$ cat src/rtl/matmul_pkg.sv
// Shared constants, register map and FSM encoding for the
// matrix-multiply APB bridge.
package matmul_pkg;

    localparam int unsigned DATA_WIDTH = 8;
    localparam int unsigned BUS_WIDTH  = 32;
    localparam int unsigned ADDR_WIDTH = 32;
    localparam int unsigned MAX_DIM    = BUS_WIDTH / DATA_WIDTH;
    localparam int unsigned IDX_W      = $clog2(MAX_DIM);
    localparam int unsigned SP_AW      = 2 * IDX_W;

    localparam logic [4:0] ADDR_CONTROL = 5'h00;
    localparam logic [4:0] ADDR_OPA     = 5'h04;
    localparam logic [4:0] ADDR_OPB     = 5'h08;
    localparam logic [4:0] ADDR_FLAGS   = 5'h0C;
    localparam logic [4:0] ADDR_SP0     = 5'h10;
    localparam logic [4:0] ADDR_SP1     = 5'h14;
    localparam logic [4:0] ADDR_SP2     = 5'h18;
    localparam logic [4:0] ADDR_SP3     = 5'h1C;

    localparam int unsigned CTRL_START  = 0;
    localparam int unsigned CTRL_MODE   = 1;
    localparam int unsigned CTRL_WR_TGT = 2;
    localparam int unsigned CTRL_RD_TGT = 4;
    localparam int unsigned CTRL_N      = 8;
    localparam int unsigned CTRL_K      = 10;
    localparam int unsigned CTRL_M      = 12;

    // Start never persists in storage; reserved bits read back as zero.
    localparam logic [15:0] CTRL_WMASK = 16'h3F3E;

    typedef enum logic [1:0] {
        S_IDLE,
        S_SETUP,
        S_ACCESS
    } apb_state_e;

    function automatic logic [BUS_WIDTH-1:0] byte_merge(
        input logic [BUS_WIDTH-1:0] old_v,
        input logic [BUS_WIDTH-1:0] new_v,
        input logic [MAX_DIM-1:0]   strb
    );
        logic [BUS_WIDTH-1:0] r;
        r = old_v;
        for (int b = 0; b < int'(MAX_DIM); b++) begin
            if (strb[b]) begin
                r[b*DATA_WIDTH +: DATA_WIDTH] = new_v[b*DATA_WIDTH +: DATA_WIDTH];
            end
        end
        return r;
    endfunction

endpackage

$ cat src/rtl/matmul_apb_regfile.sv
// Byte-strobed storage for the CONTROL register and the
// operand A rows / operand B columns.
module matmul_apb_regfile
    import matmul_pkg::*;
(
    input  logic                         clk_i,
    input  logic                         rst_i,
    input  logic                         ctrl_we_i,
    input  logic                         opa_we_i,
    input  logic                         opb_we_i,
    input  logic [IDX_W-1:0]             line_i,
    input  logic [BUS_WIDTH-1:0]         wdata_i,
    input  logic [MAX_DIM-1:0]           strb_i,
    output logic [15:0]                  ctrl_o,
    output logic [BUS_WIDTH*MAX_DIM-1:0] opa_o,
    output logic [BUS_WIDTH*MAX_DIM-1:0] opb_o
);

    logic [15:0]                         ctrl_q;
    logic [15:0]                         ctrl_d;
    logic [MAX_DIM-1:0][BUS_WIDTH-1:0]   opa_q;
    logic [MAX_DIM-1:0][BUS_WIDTH-1:0]   opb_q;

    // Merge the two low byte lanes into CONTROL and drop non-storable bits.
    always_comb begin
        ctrl_d = ctrl_q;
        for (int b = 0; b < 2; b++) begin
            if (strb_i[b]) begin
                ctrl_d[b*DATA_WIDTH +: DATA_WIDTH] = wdata_i[b*DATA_WIDTH +: DATA_WIDTH];
            end
        end
        ctrl_d = ctrl_d & CTRL_WMASK;
    end

    // Commit strobed writes; reset wins over any pending commit.
    always_ff @(posedge clk_i) begin
        if (rst_i) begin
            ctrl_q <= '0;
            opa_q  <= '0;
            opb_q  <= '0;
        end else begin
            if (ctrl_we_i) begin
                ctrl_q <= ctrl_d;
            end
            if (opa_we_i) begin
                opa_q[line_i] <= byte_merge(opa_q[line_i], wdata_i, strb_i);
            end
            if (opb_we_i) begin
                opb_q[line_i] <= byte_merge(opb_q[line_i], wdata_i, strb_i);
            end
        end
    end

    assign ctrl_o = ctrl_q;
    assign opa_o  = opa_q;
    assign opb_o  = opb_q;

endmodule

$ cat src/rtl/matmul_apb_bridge.sv
// APB slave front end for the matrix-multiply core: decode,
// transfer FSM, start/busy tracking, FLAGS and scratchpad reads.
module matmul_apb_bridge
    import matmul_pkg::*;
(
    input  logic                         clk_i,
    input  logic                         rst_i,
    input  logic                         psel_i,
    input  logic                         penable_i,
    input  logic                         pwrite_i,
    input  logic [ADDR_WIDTH-1:0]        paddr_i,
    input  logic [BUS_WIDTH-1:0]         pwdata_i,
    input  logic [MAX_DIM-1:0]           pstrb_i,
    output logic [BUS_WIDTH-1:0]         prdata_o,
    output logic                         pready_o,
    output logic                         pslverr_o,
    output logic                         busy_o,
    output logic                         start_o,
    output logic [15:0]                  ctrl_o,
    output logic [BUS_WIDTH*MAX_DIM-1:0] opa_o,
    output logic [BUS_WIDTH*MAX_DIM-1:0] opb_o,
    input  logic                         busy_i,
    input  logic                         done_i,
    input  logic [BUS_WIDTH-1:0]         flags_i,
    output logic                         sp_rd_en_o,
    output logic [1:0]                   sp_sel_o,
    output logic [SP_AW-1:0]             sp_addr_o,
    input  logic [BUS_WIDTH-1:0]         sp_rdata_i
);

    apb_state_e           state_q;
    logic                 pready_q;
    logic                 start_q;
    logic                 pending_q;
    logic                 sp_rd_en_q;
    logic [1:0]           sp_sel_q;
    logic [SP_AW-1:0]     sp_addr_q;
    logic [BUS_WIDTH-1:0] flags_q;

    logic [4:0]           reg_off;
    logic [IDX_W-1:0]     line;
    logic [SP_AW-1:0]     sp_idx;
    logic                 misal;
    logic                 is_ctrl;
    logic                 is_opa;
    logic                 is_opb;
    logic                 is_flags;
    logic                 is_sp;
    logic                 illegal;
    logic                 setup_req;
    logic                 xfer;
    logic                 commit;
    logic                 sp_req;
    logic                 start_wr;
    logic                 unused_addr;

    assign reg_off     = paddr_i[4:0];
    assign line        = paddr_i[5 +: IDX_W];
    assign sp_idx      = paddr_i[5 +: SP_AW];
    assign unused_addr = ^paddr_i[ADDR_WIDTH-1:5+SP_AW];

    assign misal    = |paddr_i[1:0];
    assign is_ctrl  = reg_off == ADDR_CONTROL;
    assign is_opa   = reg_off == ADDR_OPA;
    assign is_opb   = reg_off == ADDR_OPB;
    assign is_flags = reg_off == ADDR_FLAGS;
    assign is_sp    = reg_off[4] & ~misal;

    assign busy_o  = start_q | busy_i | pending_q;

    // Read-only targets and writes to core-facing state while busy are refused.
    assign illegal = misal
                   | (pwrite_i & (is_flags | is_sp))
                   | (pwrite_i & busy_o & (is_ctrl | is_opa | is_opb));

    assign setup_req = psel_i & ~penable_i;
    assign xfer      = (state_q == S_ACCESS) & psel_i & penable_i;
    assign commit    = xfer & pwrite_i & ~illegal;
    assign sp_req    = setup_req & ~pwrite_i & is_sp;
    assign start_wr  = commit & is_ctrl & pstrb_i[0] & pwdata_i[CTRL_START];

    matmul_apb_regfile u_regfile (
        .clk_i     (clk_i),
        .rst_i     (rst_i),
        .ctrl_we_i (commit & is_ctrl),
        .opa_we_i  (commit & is_opa),
        .opb_we_i  (commit & is_opb),
        .line_i    (line),
        .wdata_i   (pwdata_i),
        .strb_i    (pstrb_i),
        .ctrl_o    (ctrl_o),
        .opa_o     (opa_o),
        .opb_o     (opb_o)
    );

    // Transfer FSM with registered handshake, start and scratchpad request outputs.
    always_ff @(posedge clk_i) begin
        if (rst_i) begin
            state_q    <= S_IDLE;
            pready_q   <= 1'b0;
            start_q    <= 1'b0;
            pending_q  <= 1'b0;
            sp_rd_en_q <= 1'b0;
            sp_sel_q   <= '0;
            sp_addr_q  <= '0;
        end else begin
            pready_q   <= 1'b0;
            start_q    <= 1'b0;
            sp_rd_en_q <= 1'b0;
            sp_sel_q   <= '0;
            sp_addr_q  <= '0;
            if (busy_i) begin
                pending_q <= 1'b0;
            end else if (start_q) begin
                pending_q <= 1'b1;
            end
            unique case (state_q)
                S_IDLE: begin
                    if (setup_req) begin
                        state_q    <= S_SETUP;
                        sp_rd_en_q <= sp_req;
                        sp_sel_q   <= sp_req ? paddr_i[3:2] : 2'b00;
                        sp_addr_q  <= sp_req ? sp_idx : '0;
                    end
                end
                S_SETUP: begin
                    if (!psel_i) begin
                        state_q <= S_IDLE;
                    end else begin
                        state_q  <= S_ACCESS;
                        pready_q <= 1'b1;
                    end
                end
                S_ACCESS: begin
                    start_q <= start_wr;
                    if (setup_req) begin
                        state_q    <= S_SETUP;
                        sp_rd_en_q <= sp_req;
                        sp_sel_q   <= sp_req ? paddr_i[3:2] : 2'b00;
                        sp_addr_q  <= sp_req ? sp_idx : '0;
                    end else begin
                        state_q <= S_IDLE;
                    end
                end
                default: state_q <= S_IDLE;
            endcase
        end
    end

    // FLAGS capture the core status on each done pulse.
    always_ff @(posedge clk_i) begin
        if (rst_i) begin
            flags_q <= '0;
        end else if (done_i) begin
            flags_q <= flags_i;
        end
    end

    // Read mux; a done pulse coinciding with a FLAGS read forwards the new value.
    always_comb begin
        prdata_o = '0;
        if (xfer & ~pwrite_i & ~illegal) begin
            unique case (1'b1)
                is_ctrl:  prdata_o = {{(BUS_WIDTH-16){1'b0}}, ctrl_o};
                is_opa:   prdata_o = opa_o[int'(line)*BUS_WIDTH +: BUS_WIDTH];
                is_opb:   prdata_o = opb_o[int'(line)*BUS_WIDTH +: BUS_WIDTH];
                is_flags: prdata_o = done_i ? flags_i : flags_q;
                is_sp:    prdata_o = sp_rdata_i;
                default:  prdata_o = '0;
            endcase
        end
    end

    assign pready_o   = pready_q;
    assign pslverr_o  = xfer & illegal;
    assign start_o    = start_q;
    assign sp_rd_en_o = sp_rd_en_q;
    assign sp_sel_o   = sp_sel_q;
    assign sp_addr_o  = sp_addr_q;

endmodule

$ cat config.mk
export PLATFORM = asap7
export DESIGN_NAME = matmul_apb_bridge
export DESIGN_NICKNAME = d
export VERILOG_FILES = /design/src/rtl/matmul_pkg.sv /design/src/rtl/matmul_apb_regfile.sv /design/src/rtl/matmul_apb_bridge.sv
export SDC_FILE = /design/constraint.sdc
export NUM_CORES = 1
export LEC_CHECK = 0
export BUFFER_PORTS_ARGS = -buffer_cell BUFx2_ASAP7_75t_R
export CAP_MARGIN = 0
export CORE_MARGIN = 1.5
export CORE_UTILIZATION = 56
export CORNER = TC
export CTS_BUF_LIST = BUFx8_ASAP7_75t_R
export DETAILED_ROUTE_END_ITERATION = 10
export PLACE_DENSITY = 0.83
export SLEW_MARGIN = 20
export SYNTH_ARGS = -nofsm -noshare
export SYNTH_HDL_FRONTEND = slang
export SYNTH_SLANG_ARGS = --single-unit
$ cat constraint.sdc
# times in ps, capacitances in fF
create_clock -name clk_i -period 360 [get_ports clk_i]
set_input_delay 18 -clock clk_i [delete_from_list [all_inputs] [get_ports clk_i]]
set_output_delay 18 -clock clk_i [all_outputs]
set_load 1 [all_outputs]
$ cat asap7_excerpts/config.mk
# From asap7/config.mk (excerpt)
# The design's config.mk overrides what is set with ?=.
export DONT_USE_CELLS          = *x1p*_ASAP7* *xp*_ASAP7*
export DONT_USE_CELLS          += SDF* ICG*
export IO_PLACER_H             ?= M4
export IO_PLACER_V             ?= M5
export PLACE_DENSITY ?= 0.60
export MIN_ROUTING_LAYER       ?= M2
export MIN_CLK_ROUTING_LAYER   ?= M4
export MAX_ROUTING_LAYER       ?= M7
$ cat asap7_excerpts/tech.lef
# From asap7/lef/asap7_tech_1x_201209.lef (excerpt)
LAYER M1
  TYPE ROUTING ;
  DIRECTION VERTICAL ;
  PITCH 0.036 ;
  WIDTH 0.018 ;
END M1
LAYER M2
  TYPE ROUTING ;
  DIRECTION HORIZONTAL ;
  WIDTH 0.018 ;
  PITCH 0.045 0.036 ;
END M2
LAYER M3
  TYPE ROUTING ;
  DIRECTION VERTICAL ;
  PITCH 0.036 ;
  WIDTH 0.018 ;
END M3
LAYER M4
  TYPE ROUTING ;
  DIRECTION HORIZONTAL ;
  PITCH 0.048 ;
  WIDTH 0.024 ;
END M4
LAYER M5
  TYPE ROUTING ;
  DIRECTION VERTICAL ;
  PITCH 0.048 ;
  WIDTH 0.024 ;
END M5
LAYER M6
  TYPE ROUTING ;
  DIRECTION HORIZONTAL ;
  PITCH 0.064 ;
  WIDTH 0.032 ;
END M6
LAYER M7
  TYPE ROUTING ;
  DIRECTION VERTICAL ;
  PITCH 0.064 ;
  WIDTH 0.032 ;
  TYPE ROUTING ;
  DIRECTION VERTICAL ;
END M7
# From asap7/lef/asap7sc7p5t_28_R_1x_220121a.lef (excerpt)
SITE asap7sc7p5t
  CLASS CORE ;
  SIZE 0.054 BY 0.270 ;
END asap7sc7p5t
$ cat asap7_excerpts/setRC.tcl
# From asap7/setRC.tcl (excerpt)
# kohm/um and fF/um, for estimates until the routed wires are extracted.
set_layer_rc -layer M2 -resistance 4.62311E-02 -capacitance 1.84542E-01
set_layer_rc -layer M3 -resistance 3.63251E-02 -capacitance 1.53955E-01
set_layer_rc -layer M4 -resistance 2.03083E-02 -capacitance 1.89434E-01
set_layer_rc -layer M5 -resistance 1.93005E-02 -capacitance 1.71593E-01
set_layer_rc -layer M6 -resistance 1.18619E-02 -capacitance 1.76146E-01
set_layer_rc -layer M7 -resistance 1.25311E-02 -capacitance 1.47030E-01
set_wire_rc -signal -resistance 3.23151E-02 -capacitance 1.73323E-01
set_wire_rc -clock -resistance 5.13971E-02 -capacitance 1.44549E-01
$ cat asap7_excerpts/cells.lib
/* Parts of the Liberty data used for synthesis and timing (excerpt, values as in the source). It
   holds, for a selection of cell families, the type with the most total area after synthesis of run
   1. It also covers part of the worst setup path after synthesis of run 1. Delay tables are given
   for some arcs of that path, cut to the rows and columns near its slews and loads. Where several
   tables fit an arc's edges, the slowest sets its delay; tables that set no delay on this path are
   left out. Further tables are examples, with their first few index points only. Units and nominal
   conditions, the same in each file, are given once. Everything else is left out. */
/* asap7/lib/NLDM/asap7sc7p5t_AO_RVT_TT_nldm_211120.lib.gz */
library (asap7sc7p5t_AO_RVT_TT_nldm_211120) {
  delay_model : table_lookup;
  capacitive_load_unit (1,ff);
  leakage_power_unit : "1pW";
  time_unit : "1ps";
  voltage_unit : "1V";
  input_threshold_pct_fall : 50;
  input_threshold_pct_rise : 50;
  nom_temperature : 25;
  nom_voltage : 0.7;
  output_threshold_pct_fall : 50;
  output_threshold_pct_rise : 50;
  slew_lower_threshold_pct_fall : 10;
  slew_lower_threshold_pct_rise : 10;
  slew_upper_threshold_pct_fall : 90;
  slew_upper_threshold_pct_rise : 90;
  operating_conditions (PVT_0P7V_25C) {
    process : 1;
    temperature : 25;
    voltage : 0.7;
  }
  power_lut_template (power_template_7x7_x1) {
    variable_1 : input_transition_time;
    variable_2 : total_output_net_capacitance;
  }
  cell (AO21x1_ASAP7_75t_R) {
    area : 0.08748;
    leakage_power () {
      value : 121.333;
    }
    pin (Y) {
      direction : output;
      function : "(A1 * A2) + (B)";
      max_capacitance : 46.08;
      internal_power () {
        related_pin : "B";
        when : "(!A1 * !A2)";
        rise_power (power_template_7x7_x1) {
          index_1 ("5, 10");
          index_2 ("0.72, 1.44");
          values ( \
            "0.101072, 0.105126", \
            "0.096912, 0.100737" \
          );
        }
      }
    }
    pin (A1) {
      direction : input;
      capacitance : 0.556025;
    }
    pin (A2) {
      direction : input;
      capacitance : 0.57002;
    }
    pin (B) {
      direction : input;
      capacitance : 0.570737;
    }
  }
}
/* asap7/lib/NLDM/asap7sc7p5t_INVBUF_RVT_TT_nldm_220122.lib.gz */
library (asap7sc7p5t_INVBUF_RVT_TT_nldm_211120) {
  lu_table_template (delay_template_7x7_x1) {
    variable_1 : input_net_transition;
    variable_2 : total_output_net_capacitance;
  }
  cell (BUFx3_ASAP7_75t_R) {
    area : 0.08748;
    pin (Y) {
      direction : output;
      function : "A";
      max_capacitance : 92.16;
      timing () {
        related_pin : "A";
        timing_sense : positive_unate;
        timing_type : combinational;
        cell_fall (delay_template_7x7_x1) {
          index_1 ("10, 20");
          index_2 ("5.76, 11.52");
          values ( \
            "24.3236, 30.9962", \
            "27.9728, 34.4761" \
          );
        }
      }
    }
    pin (A) {
      direction : input;
      capacitance : 0.62959;
    }
  }
  cell (INVx1_ASAP7_75t_R) {
    area : 0.04374;
    leakage_power () {
      value : 51.1588;
    }
    pin (Y) {
      direction : output;
      function : "!A";
      max_capacitance : 46.08;
      timing () {
        related_pin : "A";
        timing_sense : negative_unate;
        timing_type : combinational;
        cell_fall (delay_template_7x7_x1) {
          index_1 ("20, 40, 80");
          index_2 ("2.88, 5.76, 11.52");
          values ( \
            "18.4017, 27.697, 46.399", \
            "24.5832, 35.049, 53.655", \
            "33.1966, 47.1425, 68.0362" \
          );
        }
      }
    }
    pin (A) {
      direction : input;
      capacitance : 0.619928;
    }
  }
}
/* asap7/lib/NLDM/asap7sc7p5t_OA_RVT_TT_nldm_211120.lib.gz */
library (asap7sc7p5t_OA_RVT_TT_nldm_211120) {
  lu_table_template (delay_template_7x7_x1) {
    variable_1 : input_net_transition;
    variable_2 : total_output_net_capacitance;
  }
  cell (OAI22x1_ASAP7_75t_R) {
    area : 0.1458;
    pin (Y) {
      direction : output;
      function : "(!A1 * !A2) + (!B1 * !B2)";
      max_capacitance : 46.08;
      timing () {
        related_pin : "B1";
        timing_sense : negative_unate;
        timing_type : combinational;
        when : "(A1 * A2 * !B2)";
        cell_rise (delay_template_7x7_x1) {
          index_1 ("20, 40");
          index_2 ("0.72, 1.44");
          values ( \
            "16.0716, 18.9829", \
            "20.0724, 23.5159" \
          );
        }
      }
    }
    pin (A1) {
      direction : input;
      capacitance : 1.07027;
    }
    pin (A2) {
      direction : input;
      capacitance : 1.2082;
    }
    pin (B1) {
      direction : input;
      capacitance : 0.978748;
    }
    pin (B2) {
      direction : input;
      capacitance : 1.12179;
    }
  }
}
/* asap7/lib/NLDM/asap7sc7p5t_SEQ_RVT_TT_nldm_220123.lib */
library (asap7sc7p5t_SEQ_RVT_TT_nldm_220123) {
  lu_table_template (delay_template_7x7) {
    variable_1 : input_net_transition;
    variable_2 : total_output_net_capacitance;
  }
  power_lut_template (passive_power_template_7x1) {
    variable_1 : input_transition_time;
  }
  cell (DFFHQNx1_ASAP7_75t_R) {
    area : 0.2916;
    leakage_power () {
      value : 229.737;
    }
    pin (QN) {
      direction : output;
      function : "IQN";
      max_capacitance : 46.08;
      timing () {
        related_pin : "CLK";
        timing_sense : non_unate;
        timing_type : rising_edge;
        cell_rise (delay_template_7x7) {
          index_1 ("5, 10, 20");
          index_2 ("0.72, 1.44, 2.88");
          values ( \
            "46.8856, 51.7585, 59.6949", \
            "48.6113, 53.4897, 61.4278", \
            "51.8696, 56.7494, 64.6866" \
          );
        }
      }
    }
    pin (CLK) {
      direction : input;
      capacitance : 0.474736;
      internal_power () {
        when : "(!D * !QN)";
        fall_power (passive_power_template_7x1) {
          index_1 ("5, 10, 20");
          values ( \
            "0.573837, 0.570405, 0.564506" \
          );
        }
      }
    }
    pin (D) {
      direction : input;
      capacitance : 0.558822;
    }
    ff (IQN,IQNN) {
      clocked_on : "CLK";
      next_state : "!D";
    }
  }
}
/* asap7/lib/NLDM/asap7sc7p5t_SIMPLE_RVT_TT_nldm_211120.lib.gz */
library (asap7sc7p5t_SIMPLE_RVT_TT_nldm_211120) {
  lu_table_template (delay_template_7x7_x1) {
    variable_1 : input_net_transition;
    variable_2 : total_output_net_capacitance;
  }
  cell (OR5x1_ASAP7_75t_R) {
    area : 0.11664;
    pin (Y) {
      direction : output;
      function : "(A) + (B) + (C) + (D) + (E)";
      max_capacitance : 46.08;
      timing () {
        related_pin : "B";
        timing_sense : positive_unate;
        timing_type : combinational;
        cell_fall (delay_template_7x7_x1) {
          index_1 ("20, 40");
          index_2 ("1.44, 2.88");
          values ( \
            "48.015, 55.2629", \
            "52.3407, 59.5825" \
          );
        }
      }
      timing () {
        related_pin : "E";
        timing_sense : positive_unate;
        timing_type : combinational;
        cell_fall (delay_template_7x7_x1) {
          index_1 ("20, 40, 80");
          index_2 ("0.72, 1.44, 2.88");
          values ( \
            "48.4148, 52.9409, 60.2208", \
            "51.6454, 56.1852, 63.4548", \
            "56.4926, 61.1164, 68.4875" \
          );
        }
      }
    }
    pin (A) {
      direction : input;
      capacitance : 0.516661;
    }
    pin (B) {
      direction : input;
      capacitance : 0.469667;
    }
    pin (C) {
      direction : input;
      capacitance : 0.468006;
    }
    pin (D) {
      direction : input;
      capacitance : 0.468636;
    }
    pin (E) {
      direction : input;
      capacitance : 0.505944;
    }
  }
}
# Use of the excerpt's cells after synthesis of run 1

Cells by type:

| cell                          | count | total area (um^2) |
|---|---|---|
| DFFHQNx1                      | 311   | 90.688 |
| AO21x1                        | 243   | 21.258 |
| INVx1                         | 334   | 14.609 |
| OAI22x1                       | 80    | 11.664 |
| BUFx3                         | 13    | 1.137 |
| OR5x1                         | 7     | 0.816 |
| types not in the excerpt (27) | 999   | 99.188 |
| all cells                     | 1987  | 239.360 |

# Worst setup path after synthesis of run 1, arc by arc

No wires, ideal clock.

Kind: register to register
Clock arrival at the launching flip-flop: 0.0 ps

Arc by arc:

| cell     | timing arc | transitions | input transition (ps) | fanout | load capacitance (fF) | arc delay (ps) | output arrival (ps) |
|---|---|---|---|---|---|---|---|
| DFFHQNx1 | CLK->QN    | rise->rise  | 0.0                   | 5      | 2.70                  | 57.0           | 57.0 |
| INVx1    | A->Y       | rise->fall  | 35.6                  | 6      | 3.13                  | 24.1           | 81.1 |
| OR5x1    | B->Y       | fall->fall  | 28.2                  | 5      | 2.70                  | 56.1           | 137.2 |
| OR5x1    | E->Y       | fall->fall  | 30.4                  | 2      | 1.11                  | 52.5           | 189.8 |
| OR3x1    | C->Y       | fall->fall  | 19.2                  | 1      | 0.63                  | 30.5           | 220.3 |
| BUFx3    | A->Y       | fall->fall  | 11.8                  | 10     | 9.79                  | 29.6           | 249.9 |
| OAI22x1  | B1->Y      | fall->rise  | 26.2                  | 1      | 0.56                  | 16.6           | 266.6 |

Arrival time: 266.6 ps
Required time: 338.7 ps
Setup slack: 72.2 ps

==> out/metrics.cfg, run 1 <==
[timing]
worst_slew_pin_slew_ps=203.2
max_slew_margin_pct=36.50
setup_viol=32
clock.fmax_mhz=2626
finalHoldViolCount=0
final_period_minus_worst_setup_slack_ps=380.8
finalHoldWorstSlack_ps=3.977
setup_repair_after_global_routing_missed_its_margin=yes
setup_ws_ps=-20.80
fin_skew_ps=6.550
slew_violations=0
timing.final.crit_share_pct=105.8

[grt]
gr-total-overflow=0
grt_pass1_vias=19290
grt_util_all_layers_pct=17.01
grt_max_degree=98
grt_pass1_wl_microns=11730

[synth]
synth.cell_area_sq_um=239.4
synth_sequential_area_ratio_pct=37.89
post_synth_inst_count=1987
ys_top_cells_by_area=DFFHQNx1 38%, AO21x1 8.9%, AO22x1 6.4%, INVx1 6.1%, AND2x2 5.9%
synthesized_area_divided_by_synthesized_cell_count_sq_um=0.1205
yosysTopAreaCell=DFFHQNx1
fraction_of_post_synthesis_cell_area_in_the_top_cell_type_by_area_pct=37.89
post_synthesis_cell_type_count=33
synth.ff_latch_count=311
synth_warnings=1

[placed_design]
dp_cells=2451
detailed_place_hpwl_microns=6072
port-buffer-count=425
gp_congestion=0.6562

[run_status]
failing_checks=setup timing
outcome=finished with violations

[drt]
drc=0
routed_wl_microns=8333
ant_nets=0
detailedRoute.firstIterationViolations=603
m3_wirelength_microns=3775
viasPerCell=8.253
drt-pass1-iter-count=4
vias=21930
m2_length_microns=2366
route.m4.wl_microns=1687
wire_per_inst_microns=3.136

[floorplanning]
placement_rows=76
die_area_sq_um=560.5
floorplan.core_area_sq_um=423.3
die_height_microns=23.67
die_w_microns=23.67
floorplan.io_pins=454
effective_utilization_at_floorplan_pct=56.55

[finish]
drive_above_1_share_pct=39.92
register_area_sq_um=90.69
mostFrequentLayoutCell=BUFx2
area_used_by_multi_input_combinational_logic_sq_um=121.6
finalNetCount=2621
antenna_cells=0
nFillCells=2130
layout.cells.most_common_list=543 x BUFx2, 345 x INVx1, 311 x DFFHQNx1
final_cells=2657
final_core_util_pct=67.86
layout-area-overhead-vs-synth_pct=20.00

[hold_path]
worstHoldPathType=in2reg

[setup_path]
cp_data_arrival_time_ps=363
cp.required_ps=342
start_kind=flop
r2r_slack_ps=12
criticalPathCategory=reg2out
critical_path.max_fanout=7
timing.critical_path.to_type=output pin

[clock_tree]
ctsLongestPathBuffers=3
cts_num_sinks=311
clock_insertion_delay_at_the_later_pin_of_the_skew_report_ps=84
worst_setup_hold_path_clk_slew_ps=17
cts-root-buf=BUFx8
tritoncts_clock_tree=done
numCtsBuffers=37
cts.htree.levels=2

[pwr]
power.ir.vdd_worst_mv=3.913
power_density_nw_per_um2=7447
leakage_nw=278.9

[job]
max_cap_violations=0

-- repair_timing --
action | 4_1_cts | 5_1_grt
endpoints found under the hold margin | 196 | 4
gates cloned | 3 | 0
setup buffers | 6 | 1
pin swaps | 7 | 1
resized for setup | 31 | 0
hold buffers | 134 | 2
endpoints found under the setup margin | 32 | 32
-- path summary, 6_finish.rpt --
path                                                       start                                to  cells after the start
worst max-delay path                     state_q[1]$_SDFFE_PP0P_                      prdata_o[13]                      8
worst min-delay path                                pwdata_i[29]  u_regfile.opb_o[93]$_SDFFE_PP0P_                      4
worst max register to register           state_q[0]$_SDFFE_PP0P_  u_regfile.opa_o[56]$_SDFFE_PP0P_                      6
worst min register to register  u_regfile.opa_o[82]$_SDFFE_PP0P_  u_regfile.opa_o[82]$_SDFFE_PP0P_                      1
-- routing by layer --
| layer | part of all wire [%] | up-vias | GRT usage [%] |
|---|---|---|---|
| M7 | 0 | - | 0 |
| M1 | - | 7731 | - |
| M4 | 20 | 448 | 8.941 |
| M5 | 5.9 | 8 | 5.576 |
| M3 | 45 | 2522 | 33.80 |
| M6 | 0.13 | 0 | 0 |
| M2 | 28 | 11220 | 35.10 |
-- worst max-delay path, cell delays in order, from the launching register on --
cell      delay [ps]
DFFHQNx1          58
INVx2             14
AND5x2            36
BUFx3             21
AND4x2            51
BUFx6f            28
OA21x2            23
AO221x1           23
BUFx3             21
-- sequential cells by signal (all words and copies together), names as in the netlist --
name and flops:
flags_q 32, pending_q 1, pready_o 1, sp_addr_o 4, sp_rd_en_o 1, sp_sel_o 2
start_o 1, state_q 2, u_regfile.ctrl_o 11, u_regfile.opa_o 128, u_regfile.opb_o 128
-- area by class of cell --
| type | instances | area share, % |
|---|---|---|
| Timing Repair Buffer | 612 | 16.26 |
| Tie cell | 5 | 0.07614 |
| Clock buffer | 46 | 2.802 |
| Inverter | 336 | 5.152 |
| Multi-Input combinational cell | 1179 | 42.33 |
| Sequential cell | 311 | 31.57 |
| Tap cell | 152 | 1.543 |
| Clock inverter | 16 | 0.2640 |
-- cell usage after synthesis --
cell type,count
OR5x1,7
AOI21x1,1
BUFx3,13
BUFx6f,8
INVx1,334
AO22x1,117
OR2x6,1
NAND2x1,56
AO21x2,64
TIELOx1,1
AO21x1,243
BUFx2,138
OA222x2,17
OA211x2,12
OR4x2,3
AND3x1,99
AO222x2,4
OR2x2,6
OA21x2,62
AO32x1,26
OAI21x1,6
INVx2,2
AND4x1,12
AO221x1,40
AND2x2,161
DFFHQNx1,311
AO31x2,2
OAI22x1,80
BUFx12f,1
NOR2x1,142
OR3x1,7
OR4x1,9
AND5x1,2
-- power breakdown --
part           internal (W)  leakage (nW)  switching [W]  total (W)
clock              0.000440          11.5       0.000368   0.000808
sequential          0.00103          68.2     0.00000247    0.00104
combinational      0.000124           199       0.000171   0.000296
total               0.00160           279       0.000542    0.00214
-- logic make-up after synthesis --
group	after synthesis	synth area share (%)
AOI/OAI and AO/OA	674	31.90
and+or+nand+nor	505	18.77
buffers and inverters	496	11.43
DFF	311	37.89
other	1	0.01827
-- metrics by stage --
stage | total power (W) | cell area, sq um | worst slack (ps) | setup TNS (ps)
3_3_place_gp | 0.001327 | 267.0 | 40.39 | 0
3_5_place_dp | 0.001330 | 267.0 | 37.39 | 0
6_report | 0.002139 | 287.2 | -20.80 | -408.0
2_1_floorplan | 0.001274 | 239.5 | 72.19 | 0
4_1_cts | 0.002124 | 287.3 | -18.13 | -393.1
5_1_grt | 0.002173 | 287.2 | -29.24 | -680.6
No activity file was read; power rests on OpenSTA's default activity.
==> run 2: changes to the inputs <==
GPL_TIMING_DRIVEN = 0   (was default)
SETUP_SLACK_MARGIN = 20.0   (was default)
==> run 2 against run 1 <==
  * First-iteration DRC count grew 2.8%
  * Critical path depth fell by 2
  * Design area up 2.7%
  * Critical endpoint is now prdata_o[8]
  * The flow still finishes with violations (setup timing)
  * Clock-buffer cell count fell by 1
  * Register-to-register slack better by 18 ps
  * Highest routed layer is now M7
  * Power increased by 2.2%
  * Clock power is 2.6% higher
  * Non-clock buffer count increased by 110
  * Setup slack improved by 12 ps
  * Final cell count up 4.4%
  * Global-route usage rose by 2.6 points
  * Via count is 6.7% higher
==> out/metrics.cfg, run 2 (synthesis gave the netlist of run 1 again) <==
[setup_path]
criticalPathCategory=reg2out
cp.required_ps=342
timing.critical_path.to_type=output pin
critical_path.max_fanout=10
start_kind=flop
r2r_slack_ps=31
cp_data_arrival_time_ps=351

[timing]
max_slew_margin_pct=61.02
slew_violations=0
setup_viol=28
fin_skew_ps=7.300
setup_repair_after_global_routing_missed_its_margin=yes
finalHoldViolCount=0
final_period_minus_worst_setup_slack_ps=368.9
clock.fmax_mhz=2710
setup_ws_ps=-8.937
finalHoldWorstSlack_ps=2.786
setup_tns_final_ps=-107.8
worst_slew_pin_slew_ps=124.7
timing.final.crit_share_pct=102.5

[drt]
detailedRoute.firstIterationViolations=620
wire_per_inst_microns=3.443
viasPerCell=8.436
ant_nets=0
drc=0
vias=23400
routed_wl_microns=9552
drt-pass1-iter-count=5

[grt]
grt_util_all_layers_pct=19.61
gr-total-overflow=0
global_route.usage.m4_pct=10.91
top_usage_layer=M2
grt_max_degree=13
grt_pass1_wl_microns=13200
use_m3_pct=38.18
grt_pass1_vias=20340
grt.m2_usage_pct=39.53

[finish]
layout-area-overhead-vs-synth_pct=23.21
nFillCells=2245
mostFrequentLayoutCell=BUFx2
antenna_cells=0
drive_above_1_share_pct=42.56
finalNetCount=2732
layout.cells.most_common_list=677 x BUFx2, 346 x INVx1, 311 x DFFHQNx1

[placed_design]
gp_congestion=0.6925
port-buffer-count=422
detailed_place_hpwl_microns=7359

[clock_tree]
numCtsBuffers=38
ctsLongestPathBuffers=3
tritoncts_clock_tree=done
clock_insertion_delay_at_the_later_pin_of_the_skew_report_ps=87
cts.htree.levels=2
cts-root-buf=BUFx8
cts_num_sinks=311
worst_setup_hold_path_clk_slew_ps=16

[floorplanning]
die_height_microns=23.67
placement_rows=76
die_area_sq_um=560.5
floorplan.core_area_sq_um=423.3
effective_utilization_at_floorplan_pct=56.55
floorplan.io_pins=454
die_w_microns=23.67

[run_status]
failing_checks=setup timing
outcome=finished with violations

[pwr]
power_density_nw_per_um2=7411
power.ir.vdd_worst_mv=3.410
leakage_nw=288.8

[job]
max_cap_violations=0

[hold_path]
worstHoldPathType=in2reg

[run 2: cell count changes in the layout (fill, tap and decap cells not counted), sizes merged]
cell	delta
INV	+8
BUF	+109
[run 2: worst paths after layout]
path / from / to / cells after the start
min: pwdata_i[5] / u_regfile.ctrl_o[5]$_SDFFE_PP0P_ / 4
min reg2reg: u_regfile.opa_o[114]$_SDFFE_PP0P_ / u_regfile.opa_o[114]$_SDFFE_PP0P_ / 1
max reg2reg: state_q[1]$_SDFFE_PP0P_ / u_regfile.opb_o[43]$_SDFFE_PP0P_ / 8
max: state_q[1]$_SDFFE_PP0P_ / prdata_o[8] / 6
[run 2: layout make-up]
cell class	count	area, sq um	area share, %
Timing Repair Buffer	562	41.28	14.00
Clock buffer	45	7.873	2.670
Sequential cell	311	90.69	30.75
Tap cell	152	4.432	1.503
Tie cell	5	0.2187	0.07416
Clock inverter	24	1.312	0.4449
Inverter	336	14.74	4.998
Buffer	160	12.89	4.370
Multi-Input combinational cell	1179	121.5	41.19
[run 2: what timing repair did]
| action | 4_1_cts | 5_1_grt |
|---|---|---|
| hold buffers | 132 | 1 |
| resized for setup | 24 | 5 |
| endpoints found under the hold margin | 197 | 1 |
| setup endpoints to repair | 32 | 32 |
| cloned | 1 | 0 |
| setup buffers | 5 | 1 |
| pin swaps | 2 | 2 |
[run 2: critical path, stage by stage, from the launching register on]
cell      delay (ps)
DFFHQNx1          60
INVx2             15
AND5x2            38
AND3x2            44
BUFx3             36
AO221x1           42
BUFx2             23
[run 2: report_power, final]
group          internal (W)  leakage, nW  switching (W)
combinational      0.000131          209       0.000191
clock              0.000438         11.8       0.000391
sequential          0.00103         68.2     0.00000259
[run 2: through the flow]
stage / cells / util (%) / worst slack (ps) / area [sq um] / total power, W
after detailed placement: 2565 / 64.90 / 6.858 / 274.7 / 0.001353
after global routing: 2774 / 69.67 / -12.21 / 294.9 / 0.002213
after floorplan: 1991 / - / 72.19 / 239.5 / 0.001274
after global placement: 2565 / 64.90 / 7.375 / 274.7 / 0.001350
final: 2774 / 69.67 / -8.937 / 294.9 / 0.002186
after CTS: 2772 / 69.61 / 0.6095 / 294.6 / 0.002162
[run 2: per-layer routing]
layer | share of wire, % | wire length (microns)
M5 | 7.0 | 672
M7 | 0.15 | 14
M2 | 27 | 2623
M3 | 45 | 4280
M6 | 0.28 | 27
M4 | 20 | 1934
==> run 3: changes to the inputs <==
CORE_UTILIZATION = 58   (was 56)
PLACE_DENSITY = 0.84   (was 0.83)
SYNTH_HIERARCHICAL = 1   (was default)
SYNTH_MINIMUM_KEEP_SIZE = 0   (was default)
==> run 3 against run 2 <==
  * The run still ends with setup timing unresolved
  * Register-to-register slack lost 64 ps
  * Synthesized area rose by 17%
  * Non-clock buffer count increased by 172
  * First-iteration DRC count grew 35%
  * Power is 1.8% higher
  * Clock power grew 4.9%
  * Routed wire length increased by 20%
  * Setup slack worse by 24 ps
  * Die area increased by 11%
  * Clock skew decreased by 1.2 ps
  * Final cell count is 21% higher
  * Critical path depth rose by 5
==> out/metrics.cfg, run 3 <==
[setup_path]
timing.critical_path.to_type=flop
worst_r2r_endpoint=u_regfile/opb_o[13]$_SDFFE_PP0P_
criticalPathCategory=reg2reg
critical_path.max_fanout=10
crit_path_max_incr_delay_ps=72
cp_cell_sequence=INVx1 > OR3x1 > AND3x1 > OR5x2 > NOR2x2 > INVx2 > OR3x1 > BUFx6f > BUFx12f > NAND2x1 > OA211x2
worst_r2r_path_depth=11
cp_data_arrival_time_ps=464
cp.required_ps=431
timing.critical_path.mode_cell=OR3x1
r2r_slack_ps=-33
start_kind=flop
timing.rr.start=pending_q$_SDFFE_PP0P_
crit_slowest_cell=OR5x2

[job]
max_cap_violations=0

[synth]
yosysTopAreaCell=DFFHQNx1
synth.ff_latch_count=311
fraction_of_post_synthesis_cell_area_in_the_top_cell_type_by_area_pct=32.35
post_synth_inst_count=2436
post_synthesis_cell_type_count=31
ys_top_cells_by_area=DFFHQNx1 32%, OA211x2 15%, NAND2x1 9.8%, INVx1 7.1%, AO21x1 6.1%
synth.cell_area_sq_um=280.3
ys.flop_type=DFFHQNx1
synth_sequential_area_ratio_pct=32.35
synth_warnings=33
synth_most_common_cell=INVx1
synthesized_area_divided_by_synthesized_cell_count_sq_um=0.1151
synth-async-reset-ratio_pct=0
netlist_top_cells_count=453 x INVx1, 350 x OA211x2, 315 x NAND2x1

[finish]
mostFrequentLayoutCell=BUFx2
antenna_cells=0
area_used_by_multi_input_combinational_logic_sq_um=152.6
register_area_sq_um=90.69
finalNetCount=3307
final_core_util_pct=75.50
layout.cells.most_common_list=697 x BUFx2, 463 x INVx1, 350 x OA211x2
layout-area-overhead-vs-synth_pct=27.53
nFillCells=2272
drive_above_1_share_pct=50.16

[drt]
route.m4.wl_microns=2475
drt-pass1-iter-count=5
m3_wirelength_microns=5285
ant_nets=0
m2_length_microns=3055
drc=0
viasPerCell=8.576
wire_per_inst_microns=3.426
detailedRoute.firstIterationViolations=838
top_signal_layer_used=M7
vias=28780
routed_wl_microns=11500

[clock_tree]
numCtsBuffers=40
tritoncts_clock_tree=done
cts.htree.levels=2
ctsLongestPathBuffers=3
cts_num_sinks=311
cts-root-buf=BUFx8
worst_setup_hold_path_clk_slew_ps=16
clock_insertion_delay_at_the_later_pin_of_the_skew_report_ps=88

[grt]
grt_pass1_vias=25000
grt_max_degree=12
grt_pass1_wl_microns=15460
gr-total-overflow=0
grt_util_all_layers_pct=20.62

[timing]
max_slew_margin_pct=73.43
final_period_minus_worst_setup_slack_ps=393.0
setup_viol=246
finalHoldWorstSlack_ps=2.987
worst_slew_pin_slew_ps=85.03
fin_skew_ps=6.138
setup_ws_ps=-33.03
clock.fmax_mhz=2544
setup_repair_after_global_routing_missed_its_margin=yes
finalHoldViolCount=0
timing.final.crit_share_pct=109.2
slew_violations=0

[floorplanning]
die_w_microns=24.98
floorplan.core_area_sq_um=473.6
effective_utilization_at_floorplan_pct=59.20
die_area_sq_um=624.2
die_height_microns=24.98
floorplan.io_pins=454
placement_rows=80

[hold_path]
hold_depth=4
hold_path_end=u_regfile/opa_o[36]$_SDFFE_PP0P_
worstHoldPathType=in2reg
min_from=pwdata_i[4]

[pwr]
power.ir.vdd_worst_mv=4.974
leakage_nw=399.4
power_density_nw_per_um2=6223

[placed_design]
gp_congestion=0.6810
port-buffer-count=420
detailed_place_hpwl_microns=8049

[run_status]
failing_checks=setup timing
outcome=finished with violations

run 3: cell types whose count changed after synthesis, moves of 36 or more:
| cell | previous run | this run |
|---|---|---|
| AND3x1 | 99 | 13 |
| OA21x2 | 62 | 126 |
| OAI22x1 | 80 | 0 |
| AO21x1 | 243 | 197 |
| NOR2x1 | 142 | 105 |
| OA211x2 | 12 | 350 |
| AO21x2 | 64 | 0 |
| INVx1 | 334 | 453 |
| AND2x2 | 161 | 86 |
| AO22x1 | 117 | 0 |
| OR3x1 | 7 | 96 |
| AOI221x1 | 0 | 36 |
| NAND2x1 | 56 | 315 |
run 3: kinds of logic (layout without fill, tap and decap cells):
family / Yosys count / in the layout / synth area share (%)
and+or+nand+nor: 670 / 670 / 21.17
other: 1 / 5 / 0.01560
buffers and inverters: 665 / 1421 / 14.22
DFF: 311 / 311 / 32.35
AOI/OAI and AO/OA: 789 / 789 / 32.24
run 3: critical path: cells and delay by family, from the launching register on:
family,cells,cell delay [ps]
DFF,1,51
and+or+nand+nor,6,208
AOI/OAI and AO/OA,1,29
buffers and inverters,4,70
run 3: per-stage QoR:
stage               instance area [sq um]  total power, W  setup TNS [ps]  setup WS, ps  cells
detailed placement                  318.5        0.001341           -3215        -38.41   3020
floorplan                           283.2        0.001264          -10.19        -1.063   2440
finish                              357.5        0.002225           -3924        -33.03   3356
global route                        357.5        0.002250           -4873        -34.67   3356
CTS                                 350.9        0.002198          -683.9        -15.02   3316
global placement                    318.5        0.001337           -2632        -34.49   3020
run 3: how the worst max path moves through the flow:
| stage | startpoint | slack [ps] | endpoint |
|---|---|---|---|
| 3_5_place_dp | state_q[1]$_SDFFE_PP0P_ | -38 | u_regfile/opb_o[9]$_SDFFE_PP0P_ |
| 5_1_grt | pending_q$_SDFFE_PP0P_ | -35 | u_regfile/opa_o[70]$_SDFFE_PP0P_ |
| 2_1_floorplan | state_q[1]$_SDFFE_PP0P_ | -1 | u_regfile/opb_o[10]$_SDFFE_PP0P_ |
| 3_3_place_gp | state_q[1]$_SDFFE_PP0P_ | -34 | u_regfile/opb_o[10]$_SDFFE_PP0P_ |
| 4_1_cts | pending_q$_SDFFE_PP0P_ | -15 | u_regfile/opb_o[18]$_SDFFE_PP0P_ |
| 6_report | pending_q$_SDFFE_PP0P_ | -33 | u_regfile/opb_o[13]$_SDFFE_PP0P_ |
run 3: cell type report:
class / instances / share of cell area, %
clock inverters: 21 / 0.3630
tie cells: 5 / 0.06117
clock buffers: 49 / 2.398
inverters: 457 / 5.628
plain buffers: 208 / 6.990
repair buffers: 686 / 15.22
well taps: 160 / 1.305
flip-flops and latches: 311 / 25.37
multi-input cells: 1459 / 42.67
run 3: where the power goes:
part           internal, W  switching [W]  leakage [nW]  total (W)
combinational     0.000138       0.000181           319   0.000319
sequential         0.00103     0.00000275          68.2    0.00104
clock             0.000472       0.000398          12.5   0.000870
total              0.00164       0.000582           399    0.00222
run 3: per-layer routing:
metal	global-route usage [%]	vias to the layer above
M6	0.05894	6
M7	0.1623	-
M5	6.671	51
M3	41.25	3803
M2	41.63	14510
M1	-	9670
M4	11.61	739
run 3: what timing repair did:
| action | 4_1_cts | 5_1_grt |
|---|---|---|
| hold endpoints to repair | 236 | 0 |
| endpoints found under the setup margin | 289 | 298 |
| hold buffers | 171 | 0 |
| cloned | 15 | 11 |
| setup buffers | 40 | 29 |
| pin swaps | 45 | 40 |
| gates resized for setup | 125 | 69 |
